$ cat src/rtl/uart_tx_ctrl.sv
`default_nettype none
// ============================================================================
//  Module   : uart_tx_ctrl
//  Purpose  : Transmit-side UART controller. Serialises one byte per accepted
//             request as an 8N1 frame, LSB first, idle-high line. A baud-rate
//             timer and a bit counter pace the frame. Host handshake is
//             level-sensitive: send must return low before the next byte is
//             accepted.
//  Optional : define UART_TX_PARITY_EN to insert an even-parity bit between
//             the data bits and the stop bit (11-bit frame).
//  Ports    : clk      - system clock, rising-edge
//             reset    - synchronous, active-high reset (aborts any frame)
//             send     - transmit request, level-sensitive
//             din[7:0] - byte to transmit, sampled only on acceptance
//             tx_out   - registered serial line, idle high
//             busy     - high while a frame is on the line
//             tx_done  - one-cycle pulse in the last cycle of the stop bit
//  Revision : 1.0 - initial release
// ============================================================================
module uart_tx_ctrl #(
   parameter int CLKS_PER_BIT = 5208,
   parameter int BAUD_WID     = $clog2(CLKS_PER_BIT)
) (
   input  logic       clk,
   input  logic       reset,
   input  logic       send,
   input  logic [7:0] din,
   output logic       tx_out,
   output logic       busy,
   output logic       tx_done
);

`ifdef UART_TX_PARITY_EN
   typedef enum logic [2:0] {
      IDLE  = 3'd0,
      START = 3'd1,
      BITS  = 3'd2,
      PAR   = 3'd3,
      STOP  = 3'd4,
      ACK   = 3'd5
   } state_t;
`else
   typedef enum logic [2:0] {
      IDLE  = 3'd0,
      START = 3'd1,
      BITS  = 3'd2,
      STOP  = 3'd4,
      ACK   = 3'd5
   } state_t;
`endif

   localparam logic [BAUD_WID-1:0] c_TICK_MAX = BAUD_WID'(CLKS_PER_BIT - 1);

   state_t              state_q,   state_d;
   logic [BAUD_WID-1:0] timer_q,   timer_d;
   logic [2:0]          bit_cnt_q, bit_cnt_d;
   logic [7:0]          shift_q,   shift_d;
   logic                tx_out_q,  tx_out_d;
   logic                busy_q,    busy_d;
   logic                tx_done_q, tx_done_d;
`ifdef UART_TX_PARITY_EN
   logic                parity_q,  parity_d;
`endif

   logic active;
   logic bit_tick;
   logic last_bit;

   // Timer runs only while a frame is on the line; IDLE and ACK hold it at 0.
   assign active   = (state_q != IDLE) && (state_q != ACK);
   assign bit_tick = active && (timer_q == c_TICK_MAX);
   assign last_bit = (state_q == BITS) && bit_tick && (bit_cnt_q == 3'd7);

   always_comb begin
      state_d   = state_q;
      timer_d   = '0;
      bit_cnt_d = bit_cnt_q;
      shift_d   = shift_q;
`ifdef UART_TX_PARITY_EN
      parity_d  = parity_q;
`endif

      if (active && !bit_tick) begin
         timer_d = timer_q + BAUD_WID'(1);
      end

      case (state_q)
         IDLE: begin
            if (send) begin
               shift_d = din;
`ifdef UART_TX_PARITY_EN
               // Parity is captured up front because the shifter is consumed.
               parity_d = ^din;
`endif
               state_d = START;
            end
         end
         START: begin
            if (bit_tick) state_d = BITS;
         end
         BITS: begin
            if (bit_tick) begin
               shift_d   = {1'b0, shift_q[7:1]};
               bit_cnt_d = bit_cnt_q + 3'd1;
               if (last_bit) begin
`ifdef UART_TX_PARITY_EN
                  state_d = PAR;
`else
                  state_d = STOP;
`endif
               end
            end
         end
`ifdef UART_TX_PARITY_EN
         PAR: begin
            if (bit_tick) state_d = STOP;
         end
`endif
         STOP: begin
            if (bit_tick) state_d = ACK;
         end
         ACK: begin
            // Re-arm: a held request never starts a second frame.
            if (!send) state_d = IDLE;
         end
         default: state_d = IDLE;
      endcase

      // Outputs are decoded from the next state so the registered copies
      // line up cycle-for-cycle with the state they describe.
      tx_out_d = 1'b1;
      case (state_d)
         START:   tx_out_d = 1'b0;
         BITS:    tx_out_d = shift_d[0];
`ifdef UART_TX_PARITY_EN
         PAR:     tx_out_d = parity_d;
`endif
         default: tx_out_d = 1'b1;
      endcase
      busy_d    = (state_d != IDLE) && (state_d != ACK);
      // Look-ahead so the pulse occupies the final stop-bit cycle.
      tx_done_d = (state_d == STOP) && (timer_d == c_TICK_MAX);
   end

   always_ff @(posedge clk) begin
      if (reset) begin
         state_q   <= IDLE;
         timer_q   <= '0;
         bit_cnt_q <= 3'd0;
         shift_q   <= 8'd0;
         tx_out_q  <= 1'b1;
         busy_q    <= 1'b0;
         tx_done_q <= 1'b0;
`ifdef UART_TX_PARITY_EN
         parity_q  <= 1'b0;
`endif
      end else begin
         state_q   <= state_d;
         timer_q   <= timer_d;
         bit_cnt_q <= bit_cnt_d;
         shift_q   <= shift_d;
         tx_out_q  <= tx_out_d;
         busy_q    <= busy_d;
         tx_done_q <= tx_done_d;
`ifdef UART_TX_PARITY_EN
         parity_q  <= parity_d;
`endif
      end
   end

   assign tx_out  = tx_out_q;
   assign busy    = busy_q;
   assign tx_done = tx_done_q;

endmodule
`default_nettype wire

$ cat config.mk
export PLATFORM = ihp-sg13g2
export DESIGN_NAME = uart_tx_ctrl
export DESIGN_NICKNAME = d
export VERILOG_FILES = /design/src/rtl/uart_tx_ctrl.sv
export SDC_FILE = /design/constraint.sdc
export NUM_CORES = 1
export LEC_CHECK = 0
export ABC_AREA = 0
export BUFFER_PORTS_ARGS = -buffer_cell sg13g2_buf_2
export CORE_UTILIZATION = 35
export CTS_CLUSTER_SIZE = 6
export DETAILED_ROUTE_END_ITERATION = 6
export GPL_TIMING_DRIVEN = 0
export MAX_ROUTING_LAYER = Metal4
export SYNTH_ARGS = -nofsm -noshare
export SYNTH_HDL_FRONTEND = slang
export SYNTH_SLANG_ARGS = --single-unit
$ cat constraint.sdc
create_clock -name clk -period 1.7 [get_ports clk]
set_clock_uncertainty 0.15 [all_clocks]
set_input_delay 0.085 -clock clk [delete_from_list [all_inputs] [get_ports clk]]
set_output_delay 0.085 -clock clk [all_outputs]
set_load 0.02 [all_outputs]
# Word-level counts from Yosys, hierarchy flattened
# Cells that the tools add are included.
# classes
eq_ne	14
multipliers	0
bitwise	0
order_cmp	0
reduce_logical	14
muxes	12
shifts	0
div_mod_pow	0
addsub	2
# ops
cell	n
equality test 13 bit, second input constant	2
two-way mux 3 bit	6
two-way mux 8 bit	2
case mux 8 bit (2 select lines)	1
case mux 3 bit (5 select lines)	1
adder 13 x 1 -> 13 bit, second input constant	1
two-way mux 13 bit	1
equality test 3 bit, second input constant	4
logical AND 1 bit	7
equality test 3 x 1 -> 1 bit, second input constant	2
equality test 3 x 2 -> 1 bit, second input constant	2
inequality test 3 bit, second input constant	2
nonzero test 3 bit	2
inequality test 2 bit, second input constant	2
adder 3 x 1 -> 3 bit, second input constant	1
logical NOT 3 bit	1
AND reduction 3 bit	1
case mux 1 bit (2 select lines)	1
AND reduction 2 bit	1
nonzero test 2 bit	1
logical NOT 1 bit	1
# word_totals
romBits	0
reg_bits	30
mem_bits_rw	0
mem_count	0
latch_bits	0

# Logic depth before layout (Yosys ltp)
# Gate-level depths: netlist of the first run.
# depth
word_depth	10
mapped_depth	8

# Worst setup path before layout of the first run
# Ideal clock, no wire load.
# synth_timing
path_type	register to register
startpoint	reg timer_q[0]
endpoint	reg tx_out_q (netlist: tx_out)
arrival_ns	1.111
path_slack_ns	0.310
path_stages_with_launch	8
synth_period_minus_slack_ns	1.390
setup_ns	0.129
required_time_ns	1.421
cell_sequence	dfrbpq_1 -> and4_2 -> and2_2 -> and4_1 -> buf_8 -> nor2_2 -> a221oi_1 -> a21oi_1
# synth_via
elab_chain_len	9
word_cells_on_any_way	14
# synth_lines
element	line	rtl
start: declaration	55	logic [BAUD_WID-1:0] timer_q, timer_d;
start signal: assignment	159	timer_q <= timer_d;
equality test 13 bit (*)	71	assign bit_tick = active && (timer_q == c_TICK_MAX);
logical AND 1 bit (*)	71	
logical AND 1 bit (2 in a row)	72	assign last_bit = (state_q == BITS) && bit_tick && (bit_cnt_q == 3'd7);
two-way mux 3 bit	105	if (last_bit) begin
two-way mux 3 bit	102	if (bit_tick) begin
case mux 3 bit (5 select lines)	87	case (state_q)
equality test 3 x 2 -> 1 bit / equality test 3 x 1 -> 1 bit (equally long branches)	132	case (state_d)
case mux 1 bit (2 select lines) (*)	132	
end signal: assignment	162	tx_out_q <= tx_out_d;
end: declaration	58	logic tx_out_q, tx_out_d;
# Every way passes the cells marked *; elsewhere a longest branch is shown, timed or not. The select of a mux whose other input is x is not followed.
# A chain may end at the register's enable or synchronous reset.

# Final worst setup path of the first run
# layout_timing
startpoint	reg timer_q[1]
endpoint	reg bit_cnt_q[1]
# layout_via
elab_chain_len	3
# layout_lines
element	line	rtl
equality test 13 bit	71	
logical AND 1 bit	71	
AND reduction 2 bit (no line)	-	
end signal: assignment	160	bit_cnt_q <= bit_cnt_d;
end: declaration	56	logic [2:0] bit_cnt_q, bit_cnt_d;
# Every way passes these cells.

==> impl_results.md, run 1 <==
- Status: complete, no violations
- Initial antenna violation count: 0
- Critical path's top delay family: simple AND/OR/NAND/NOR gates
- FILL cells: 476
- Clock Tree Root: buf_4
- H-tree Lvls: 3
- Slew @ Worst Pin: 0.207 ns
- CTS Buf Count: 9
- GP Congestion: 0.533
- Tap cells: 0
- Reg2Reg Depth: 9
- Req. time, crit path: 1.65 ns
- Crit path from: timer_q[1]
- Worst Hold Class: in2reg
- Worst path bufs/invs: 3
- WS Path Type: reg2reg
- Unrepaired setup endpoints after global routing: no
- Non-Filler Instances: 229
- Pwr dens: 412 mW/mm^2
- Setup TNS: 0 ns
- Max_cap viols: 0
- First-pass GRT wire length: 6780 um
- Hold Crit Depth: 4
- Peak supply drop: 2.71 mV
- Commonest non-fill, non-tap cell in the layout: tiehi
- Gr ovfl total: 0
- HPWL Detailed: 3100 um
- TritonCTS clock tree: done
- Routed vias/inst: 5.39
- CP Cell Sequence: and4_2, and2_2, and4_1, buf_8, buf_8, buf_2, nand2_1, xor2_1, nor2_1
- Global-route usage over all layers: 0.0554
- Die X: 124 um
- Post-layout min period: 1.58 ns
- CP max-delay cell: dfrbpq_1
- Critical path launch point type: flip-flop
- Final cycle utilization of the critical path: 0.931
- Vias in the first global route: 1224
- Synth cell types: 29
- FF-to-FF setup slack: 0.12 ns
- Post-Route WL: 4130 um
- FF-to-FF End: bit_cnt_q[1]
- Synthesis-to-layout area growth: 23.4%
- Syn avg cell area: 17.3 um^2
- Most frequent cells in the layout: tiehi, dfrbpq_1, nor2_1, a21oi_1, nand2_1
- Ranking of synthesized cells by area: dfrbpq_1, xor2_1, a21oi_1, nor2_1, nand2_1
- Largest net degree at the start of global routing: 9
- RR Startpoint: timer_q[1]
- Fmax: 632 MHz
- Site Rows: 23
- Synth area leader: dfrbpq_1
- CTS Buffer Depth: 2
- Post-synth top area share: 0.525
- Seq/Total Area, Yosys: 0.525
- Crit path largest cell delay: 0.24 ns
- WL Metal2: 2430 um
- DRT Pass-1 Iters: 4
- DRT antenna net count: 0
- Final net count: 240
- Worst Path Arrival: 1.53 ns
- Metal3 WL: 1640 um
- Design area: 0.00345 mm^2
- 1st-iter DRT viols: 54
- Post-DP Area: 0.00316 mm^2
- Synth Register Bits: 30
- Worst-path clk slew: 0.04 ns
- Layout cell share with drive strength beyond 1: 0.144
- Clk Latency, worst-skew pair: 0.22 ns
- Via count: 1235
- WL Metal4: 59 um
- Antenna cells: 0
- Final setup viols: 0
- DR WL/cell: 18.0 um
- Core area: 0.00772 mm^2
- Final core occ: 0.447
- Ys Warns: 1
- Final-report hold violation count: 0
- Worst hold endpoint: busy
- Slew Limit Fails: 0
- CP max FO: 8
- Starting Density: 0.363
- Pleak: 279 nW
- CP dominant cell by count: buf_8
- Full die area: 0.0155 mm^2
- Worst slew margin: 0.917
- Synthesized area: 0.00280 mm^2
- HP Start: send
- Placed cell count: 209
- Mapped Cells: 162
- Setup crit end kind: flip-flop
- PortBufs: 12
- Boundary pin count: 14
- Clock sink count: 30
- Die height: 124 um
- DRC viols: 0
- Max-fanout violation count: 0
==> flip-flops by register name, indices dropped and copies added (netlist names) <==
signal	flops
tx_done	1
shift_q	8
bit_cnt_q	3
timer_q	13
state_q	3
tx_out	1
busy	1
==> power breakdown <==
group          internal [W]  switching (W)
clock              0.000196       0.000162
sequential         0.000977     0.00000848
combinational     0.0000371      0.0000436
total               0.00121       0.000214
==> worst max-delay path by stage <==
stage / end / slack (ns) / cells past startpoint
2_1_floorplan: tx_out / 0.31 / 7
3_3_place_gp: tx_out / 0.14 / 7
6_report: bit_cnt_q[1] / 0.12 / 9
3_5_place_dp: bit_cnt_q[1] / 0.04 / 9
5_1_grt: bit_cnt_q[1] / 0.008 / 9
4_1_cts: bit_cnt_q[1] / 0.03 / 9
==> stage by stage <==
step / hold WS (ns) / power, W / setup slack, ns
6_report: 0.0237 / 0.00142 / 0.118
5_1_grt: 0.0494 / 0.00148 / 0.00767
4_1_cts: 0.0173 / 0.00144 / 0.0255
3_5_place_dp: 0.0868 / 0.00106 / 0.0419
3_3_place_gp: 0.111 / 0.00106 / 0.143
2_1_floorplan: 0.0517 / 0.00104 / 0.310
==> cell type report <==
cell class	instances	area [um^2]	share of cell area
sequential	30	1470	0.426
multi-input combinational	120	1200	0.348
timing repair buffer	27	301	0.0872
tie	30	218	0.0630
clock buffer	9	131	0.0378
buffer	7	98.0	0.0284
inverter	4	21.8	0.00630
clock inverter	2	10.9	0.00315
==> cells in the mapped netlist <==
cell type	instances
dfrbpq_1	30
nor2_1	20
a21oi_1	16
nand2_1	14
xor2_1	11
a22oi_1	6
nand2b_1	6
nand3_1	6
and2_1	5
o21ai_1	5
inv_1	4
nand4_1	4
nor2b_1	4
nor3_1	4
buf_1	3
nor4_1	3
xnor2_1	3
a21o_1	2
a221oi_1	2
and4_1	2
buf_4	2
buf_8	2
nor4_2	2
and2_2	1
and3_1	1
and4_2	1
nor2_2	1
nor3_2	1
tiehi	1
==> cell families after synthesis <==
group / share of synthesized area
and+or+nand+nor: 0.246
AOI/OAI and AO/OA: 0.111
DFF: 0.525
xor gates and xnor gates: 0.0726
buffers and inverters: 0.0428
other: 0.00259
==> worst min-delay path: stages <==
cell,delay (ns)
buf_2,0.07
o21ai_1,0.09
o21ai_1,0.05
nor2b_1,0.07
==> metal layers <==
| metal | track usage | part of all wire |
|---|---|---|
| Metal2 | 0.110 | 0.59 |
| Metal3 | 0.0561 | 0.40 |
| Metal4 | 0 | 0.014 |
| Metal5 | - | 0 |
==> timing repair <==
action,CTS,global route
setup buffers,0,0
hold endpoints to repair,10,0
gates resized for setup,0,2
hold buffers,9,0
setup endpoints to repair,0,4
(Power assumes the default switching activity.)
==> run 2: changes to the inputs <==
--- a/config.mk
+++ b/config.mk
@@ -8,8 +8,10 @@
 export ABC_AREA = 0
 export BUFFER_PORTS_ARGS = -buffer_cell sg13g2_buf_2
 export CORE_UTILIZATION = 35
+export CTS_BUF_LIST = sg13g2_buf_2
 export CTS_CLUSTER_SIZE = 6
 export DETAILED_ROUTE_END_ITERATION = 6
+export GPL_ROUTABILITY_DRIVEN = 1
 export GPL_TIMING_DRIVEN = 0
 export MAX_ROUTING_LAYER = Metal4
 export SYNTH_ARGS = -nofsm -noshare
==> run 2 against run 1 <==
Via count rose by 0.40%; combinational power rose by 2%; flip-flop and latch count did not move; largest cell class unchanged.
==> impl_results.md, run 2 (synthesized netlist as in run 1, its figures left out) <==
- Clock sink count: 30
- Pwr dens: 388 mW/mm^2
- WL Metal4: 87 um
- Placed cell count: 209
- Peak supply drop: 2.19 mV
- Area of the multi-input gates: 0.00120 mm^2
- Largest registers: timer_q (13), shift_q (8)
- Final-report hold violation count: 0
- Max_cap viols: 0
- Final setup viols: 0
- DRT antenna net count: 0
- Non-Filler Instances: 230
- Post-DP Area: 0.00316 mm^2
- WL Metal2: 2420 um
- Max reg flops: 13
- Die height: 124 um
- Sw power: 0.000207 W
- Commonest non-fill, non-tap cell in the layout: tiehi
- Largest net degree at the start of global routing: 9
- CTS Buffer Depth: 2
- Tap cells: 0
- Setup crit end kind: flip-flop
- Final cycle utilization of the critical path: 0.934
- Pleak: 279 nW
- Critical path launch point type: flip-flop
- Pre-CTS setup slack: 0.0419 ns
- Initial antenna violation count: 0
- Int Pwr: 0.00112 W
- Final net count: 241
- Slew @ Worst Pin: 0.207 ns
- Worst-path clk slew: 0.05 ns
- Die X: 124 um
- Via count: 1240
- Worst Hold Class: reg2reg
- Metal3 WL: 1620 um
- WHS: 0.153 ns
- Worst Slack Setup Final: 0.112 ns
- Clk pwr share: 0.198
- Synthesis-to-layout area growth: 22.2%
- Global-route usage over all layers: 0.0555
- Largest register by flop count: timer_q
- Core area: 0.00772 mm^2
- DRT Pass-1 Iters: 4
- Setup bufs post-CTS: 0
- CP max FO: 8
- GP Congestion: 0.533
- Clock Tree Root: buf_2
- Gr ovfl total: 0
- CTS Buf Count: 9
- Post-Route WL: 4130 um
- Fmax: 630 MHz
- PortBufs: 12
- Unrepaired setup endpoints after global routing: no
- Antenna cells: 0
- Full die area: 0.0155 mm^2
- FILL cells: 483
- HPWL Detailed: 3100 um
- Post-layout min period: 1.59 ns
- Setup TNS: 0 ns
- First-pass GRT wire length: 6790 um
- DR WL/cell: 18.0 um
- Logic pwr share: 0.062
- Flop pwr share: 0.741
- Most frequent cells in the layout: tiehi, dfrbpq_1, buf_2, nor2_1, a21oi_1
- 1st-iter DRT viols: 53
- Layout cell share with drive strength beyond 1: 0.143
- Req. time, crit path: 1.67 ns
- Vias in the first global route: 1226
- WS Path Type: reg2reg
- Worst Path Arrival: 1.56 ns
- Site Rows: 23
- DRC viols: 0
- H-tree Lvls: 3
- Max-fanout violation count: 0
- Worst slew margin: 0.918
- Status: complete, no violations
- Routed vias/inst: 5.39
- Register area: 0.00147 mm^2
- Design area: 0.00342 mm^2
- Starting Density: 0.363
- Boundary pin count: 14
- Clk Latency, worst-skew pair: 0.24 ns
- Slew Limit Fails: 0
- TritonCTS clock tree: done
- Switching Fraction: 0.156
run 2: cell count changes in the layout (fill, tap and decap cells not counted), sizes merged:
| cell | delta |
|---|---|
| dlygate4sd3 | +1 |
run 2: per-layer routing:
layer / global-route usage / part of all wire
Metal5: - / 0
Metal3: 0.0554 / 0.39
Metal2: 0.111 / 0.59
Metal4: 0 / 0.021
run 2: worst max-delay path, cell delays in order (launching register included):
cell and delay (ns):
dfrbpq_1 0.25, and4_2 0.24, and2_2 0.15, and4_1 0.18, buf_8 0.09, buf_8 0.07
buf_2 0.12, nand2_1 0.08, xor2_1 0.10, nor2_1 0.06
run 2: power groups by stage:
stage	Sequential, W	Combinational (W)	Clock (W)
floorplan	0.000995	0.0000425	0
global route	0.000981	0.0000922	0.000306
detailed placement	0.000995	0.0000673	0
CTS	0.000981	0.0000815	0.000275
finish	0.000982	0.0000821	0.000262
global placement	0.000994	0.0000644	0
run 2: worst paths after layout:
| kind | start | end | slack (ns) | cells past startpoint |
|---|---|---|---|---|
| max | timer_q[1] | bit_cnt_q[1] | 0.11 | 9 |
| min | shift_q[3] | shift_q[3] | 0.15 | 2 |
| max reg2reg | timer_q[1] | bit_cnt_q[1] | 0.11 | 9 |
| min reg2reg | shift_q[3] | shift_q[3] | 0.15 | 2 |
run 2: repair_timing:
action,CTS,global route
setup endpoints to repair,0,4
endpoints found under the hold margin,12,0
hold buffers,10,0
resized for setup,0,2
run 2: final cells by class:
type                            instances  share of cell area
Tie cell                               30              0.0636
Clock inverter                          2             0.00318
Multi-Input combinational cell        120               0.352
Buffer                                  7              0.0286
Timing Repair Buffer                   28              0.0928
Clock buffer                            9              0.0239
Inverter                                4             0.00636
Sequential cell                        30               0.430
run 2: metrics by stage:
step	total power (W)	utilization
after floorplan	0.00104	-
after global placement	0.00106	0.404
after detailed placement	0.00106	0.410
after CTS	0.00134	0.443
after global routing	0.00138	0.443
final	0.00133	0.443
==> run 3: changes to the inputs <==
--- a/config.mk
+++ b/config.mk
@@ -7,6 +7,8 @@
 export LEC_CHECK = 0
 export ABC_AREA = 0
 export BUFFER_PORTS_ARGS = -buffer_cell sg13g2_buf_2
+export CELL_PAD_IN_SITES_DETAIL_PLACEMENT = 0
+export CELL_PAD_IN_SITES_GLOBAL_PLACEMENT = 1
 export CORE_UTILIZATION = 35
 export CTS_BUF_LIST = sg13g2_buf_2
 export CTS_CLUSTER_SIZE = 6
@@ -14,6 +16,7 @@
 export GPL_ROUTABILITY_DRIVEN = 1
 export GPL_TIMING_DRIVEN = 0
 export MAX_ROUTING_LAYER = Metal4
+export PLACE_DENSITY_LB_ADDON = 0.1
 export SYNTH_ARGS = -nofsm -noshare
 export SYNTH_HDL_FRONTEND = slang
 export SYNTH_SLANG_ARGS = --single-unit
==> run 3 against run 2 <==
Via count shrank 0.24%; final area about the same; flip-flop and latch count unchanged; final cell count stayed put; critical path depth fell by 1; power up 0.37%; largest power group unchanged; die area unchanged; maximum frequency fell by 1.5%; combinational power is 2% higher; clock-buffer cell count unchanged; first-iteration DRC count increased by 34%; highest routed layer unchanged.
==> impl_results.md, run 3 (synthesized netlist as in run 1, its figures left out) <==
- Global-route usage over all layers: 0.0614
- Antenna cells: 0
- Status: complete, no violations
- Tap cells: 0
- Final cycle utilization of the critical path: 0.948
- Final-report hold violation count: 0
- Post-Route WL: 4520 um
- Int Pwr: 0.00112 W
- Slew Limit Fails: 0
- 1st-iter DRT viols: 71
- Max_cap viols: 0
- Switching Fraction: 0.159
- Boundary pin count: 14
- Unrepaired setup endpoints after global routing: no
- CTS Buffer Depth: 2
- DR WL/cell: 19.6 um
- Flop pwr share: 0.738
- Peak supply drop: 1.86 mV
- Most frequent cells in the layout: tiehi, dfrbpq_1, buf_2, nor2_1, a21oi_1
- Worst Hold Class: reg2reg
- Clock sink count: 30
- Pwr dens: 389 mW/mm^2
- Area of the multi-input gates: 0.00120 mm^2
- Vias in the first global route: 1315
- Clk Latency, worst-skew pair: 0.24 ns
- Setup bufs post-CTS: 0
- Critical path's top delay family: simple AND/OR/NAND/NOR gates
- Die X: 124 um
- Sw power: 0.000212 W
- Core area: 0.00772 mm^2
- TritonCTS clock tree: done
- Non-Filler Instances: 230
- Post-layout min period: 1.61 ns
- Worst-path clk slew: 0.05 ns
- Final net count: 241
- Full die area: 0.0155 mm^2
- Largest net degree at the start of global routing: 9
- H-tree Lvls: 3
- Layout cell share with drive strength beyond 1: 0.148
- DRC viols: 0
- Pleak: 281 nW
- Register area: 0.00147 mm^2
- Slew @ Worst Pin: 0.228 ns
- Worst Path Arrival: 1.58 ns
- Synthesis-to-layout area growth: 22.3%
- Max reg flops: 13
- Critical path launch point type: flip-flop
- Starting Density: 0.363
- Total power draw: 0.00133 W
- Setup crit end kind: flip-flop
- GP Congestion: 0.574
- Fmax: 620 MHz
- Site Rows: 23
- Commonest non-fill, non-tap cell in the layout: tiehi
- HPWL Detailed: 3440 um
- Req. time, crit path: 1.66 ns
- PortBufs: 12
- Routed vias/inst: 5.38
- Placed cell count: 209
- Clk pwr share: 0.199
- Gr ovfl total: 0
- CTS Buf Count: 9
- DRT antenna net count: 0
- Max-fanout violation count: 0
- Initial antenna violation count: 0
- First-pass GRT wire length: 7460 um
- Final setup viols: 0
- WHS: 0.159 ns
- Worst slew margin: 0.909
- Via count: 1237
- Die height: 124 um
- Crit path largest cell delay: 0.25 ns
- WS Path Type: reg2reg
- Largest registers: timer_q (13), shift_q (8)
- FILL cells: 480
- Clock Tree Root: buf_2
- Worst path bufs/invs: 3
- Largest register by flop count: timer_q
- CP dominant cell by count: buf_8
- CP max FO: 8
- CP max-delay cell: dfrbpq_1
- DRT Pass-1 Iters: 4
- Logic pwr share: 0.063
- CP Cell Sequence: and4_2, and2_2, and4_1, buf_8, buf_8, buf_2, a221oi_1, a21oi_1
- Setup TNS: 0 ns
-- run 3: cell count changes in the layout (fill, tap and decap cells not counted) --
cell and delta:
buf_1 -1, buf_2 +1
-- run 3: routing by layer --
| layer | GRT usage | share of wire | vias up | wire (um) |
|---|---|---|---|---|
| Metal3 | 0.0700 | 0.44 | 12 | 1990 |
| Metal2 | 0.111 | 0.55 | 535 | 2480 |
| Metal5 | - | 0 | - | 0 |
| Metal4 | 0 | 0.013 | 0 | 57 |
| Metal1 | - | - | 690 | - |
-- run 3: worst min-delay path, delay by kind of cell (launching register included) --
kind	cells	cell delay, ns
AO/OA/AOI/OAI	1	0.05
flip-flops	1	0.18
AND/OR/NAND/NOR	1	0.04
-- run 3: metrics by stage --
step | utilization | setup WS [ns] | instance area [um^2]
6_report | 0.443 | 0.0879 | 3420
2_1_floorplan | - | 0.310 | 3010
5_1_grt | 0.443 | 0.00498 | 3420
4_1_cts | 0.443 | 0.0522 | 3420
3_3_place_gp | 0.404 | 0.148 | 3120
3_5_place_dp | 0.410 | -0.00306 | 3160
-- run 3: worst paths after layout --
| check | start | end | slack [ns] | cells after the start |
|---|---|---|---|---|
| worst min-delay path | shift_q[1] | shift_q[1] | 0.16 | 2 |
| worst max-delay path | timer_q[1] | tx_out | 0.09 | 8 |
| worst min register to register | shift_q[1] | shift_q[1] | 0.16 | 2 |
| worst max register to register | timer_q[1] | tx_out | 0.09 | 8 |
-- run 3: power by group through the flow --
stage                     registers, W  logic (W)  clock network (W)
after floorplan               0.000995  0.0000425                  0
after global placement        0.000994  0.0000644                  0
after detailed placement      0.000995  0.0000686                  0
after CTS                     0.000981  0.0000830           0.000280
after global routing          0.000981  0.0000948           0.000306
final                         0.000982  0.0000839           0.000266
-- run 3: timing repair --
action                                  in CTS  in global routing
hold buffers                                10                  0
hold endpoints to repair                    11                  0
endpoints found under the setup margin       1                  2
resized for setup                            1                  2
-- run 3: cell type report --
| type | count | area share |
|---|---|---|
| flip-flops and latches | 30 | 0.430 |
| multi-input cells | 120 | 0.351 |
| repair buffers | 28 | 0.0933 |
| tie cells | 30 | 0.0636 |
| plain buffers | 7 | 0.0286 |
| clock buffers | 9 | 0.0238 |
| inverters | 4 | 0.00636 |
| clock inverters | 2 | 0.00318 |
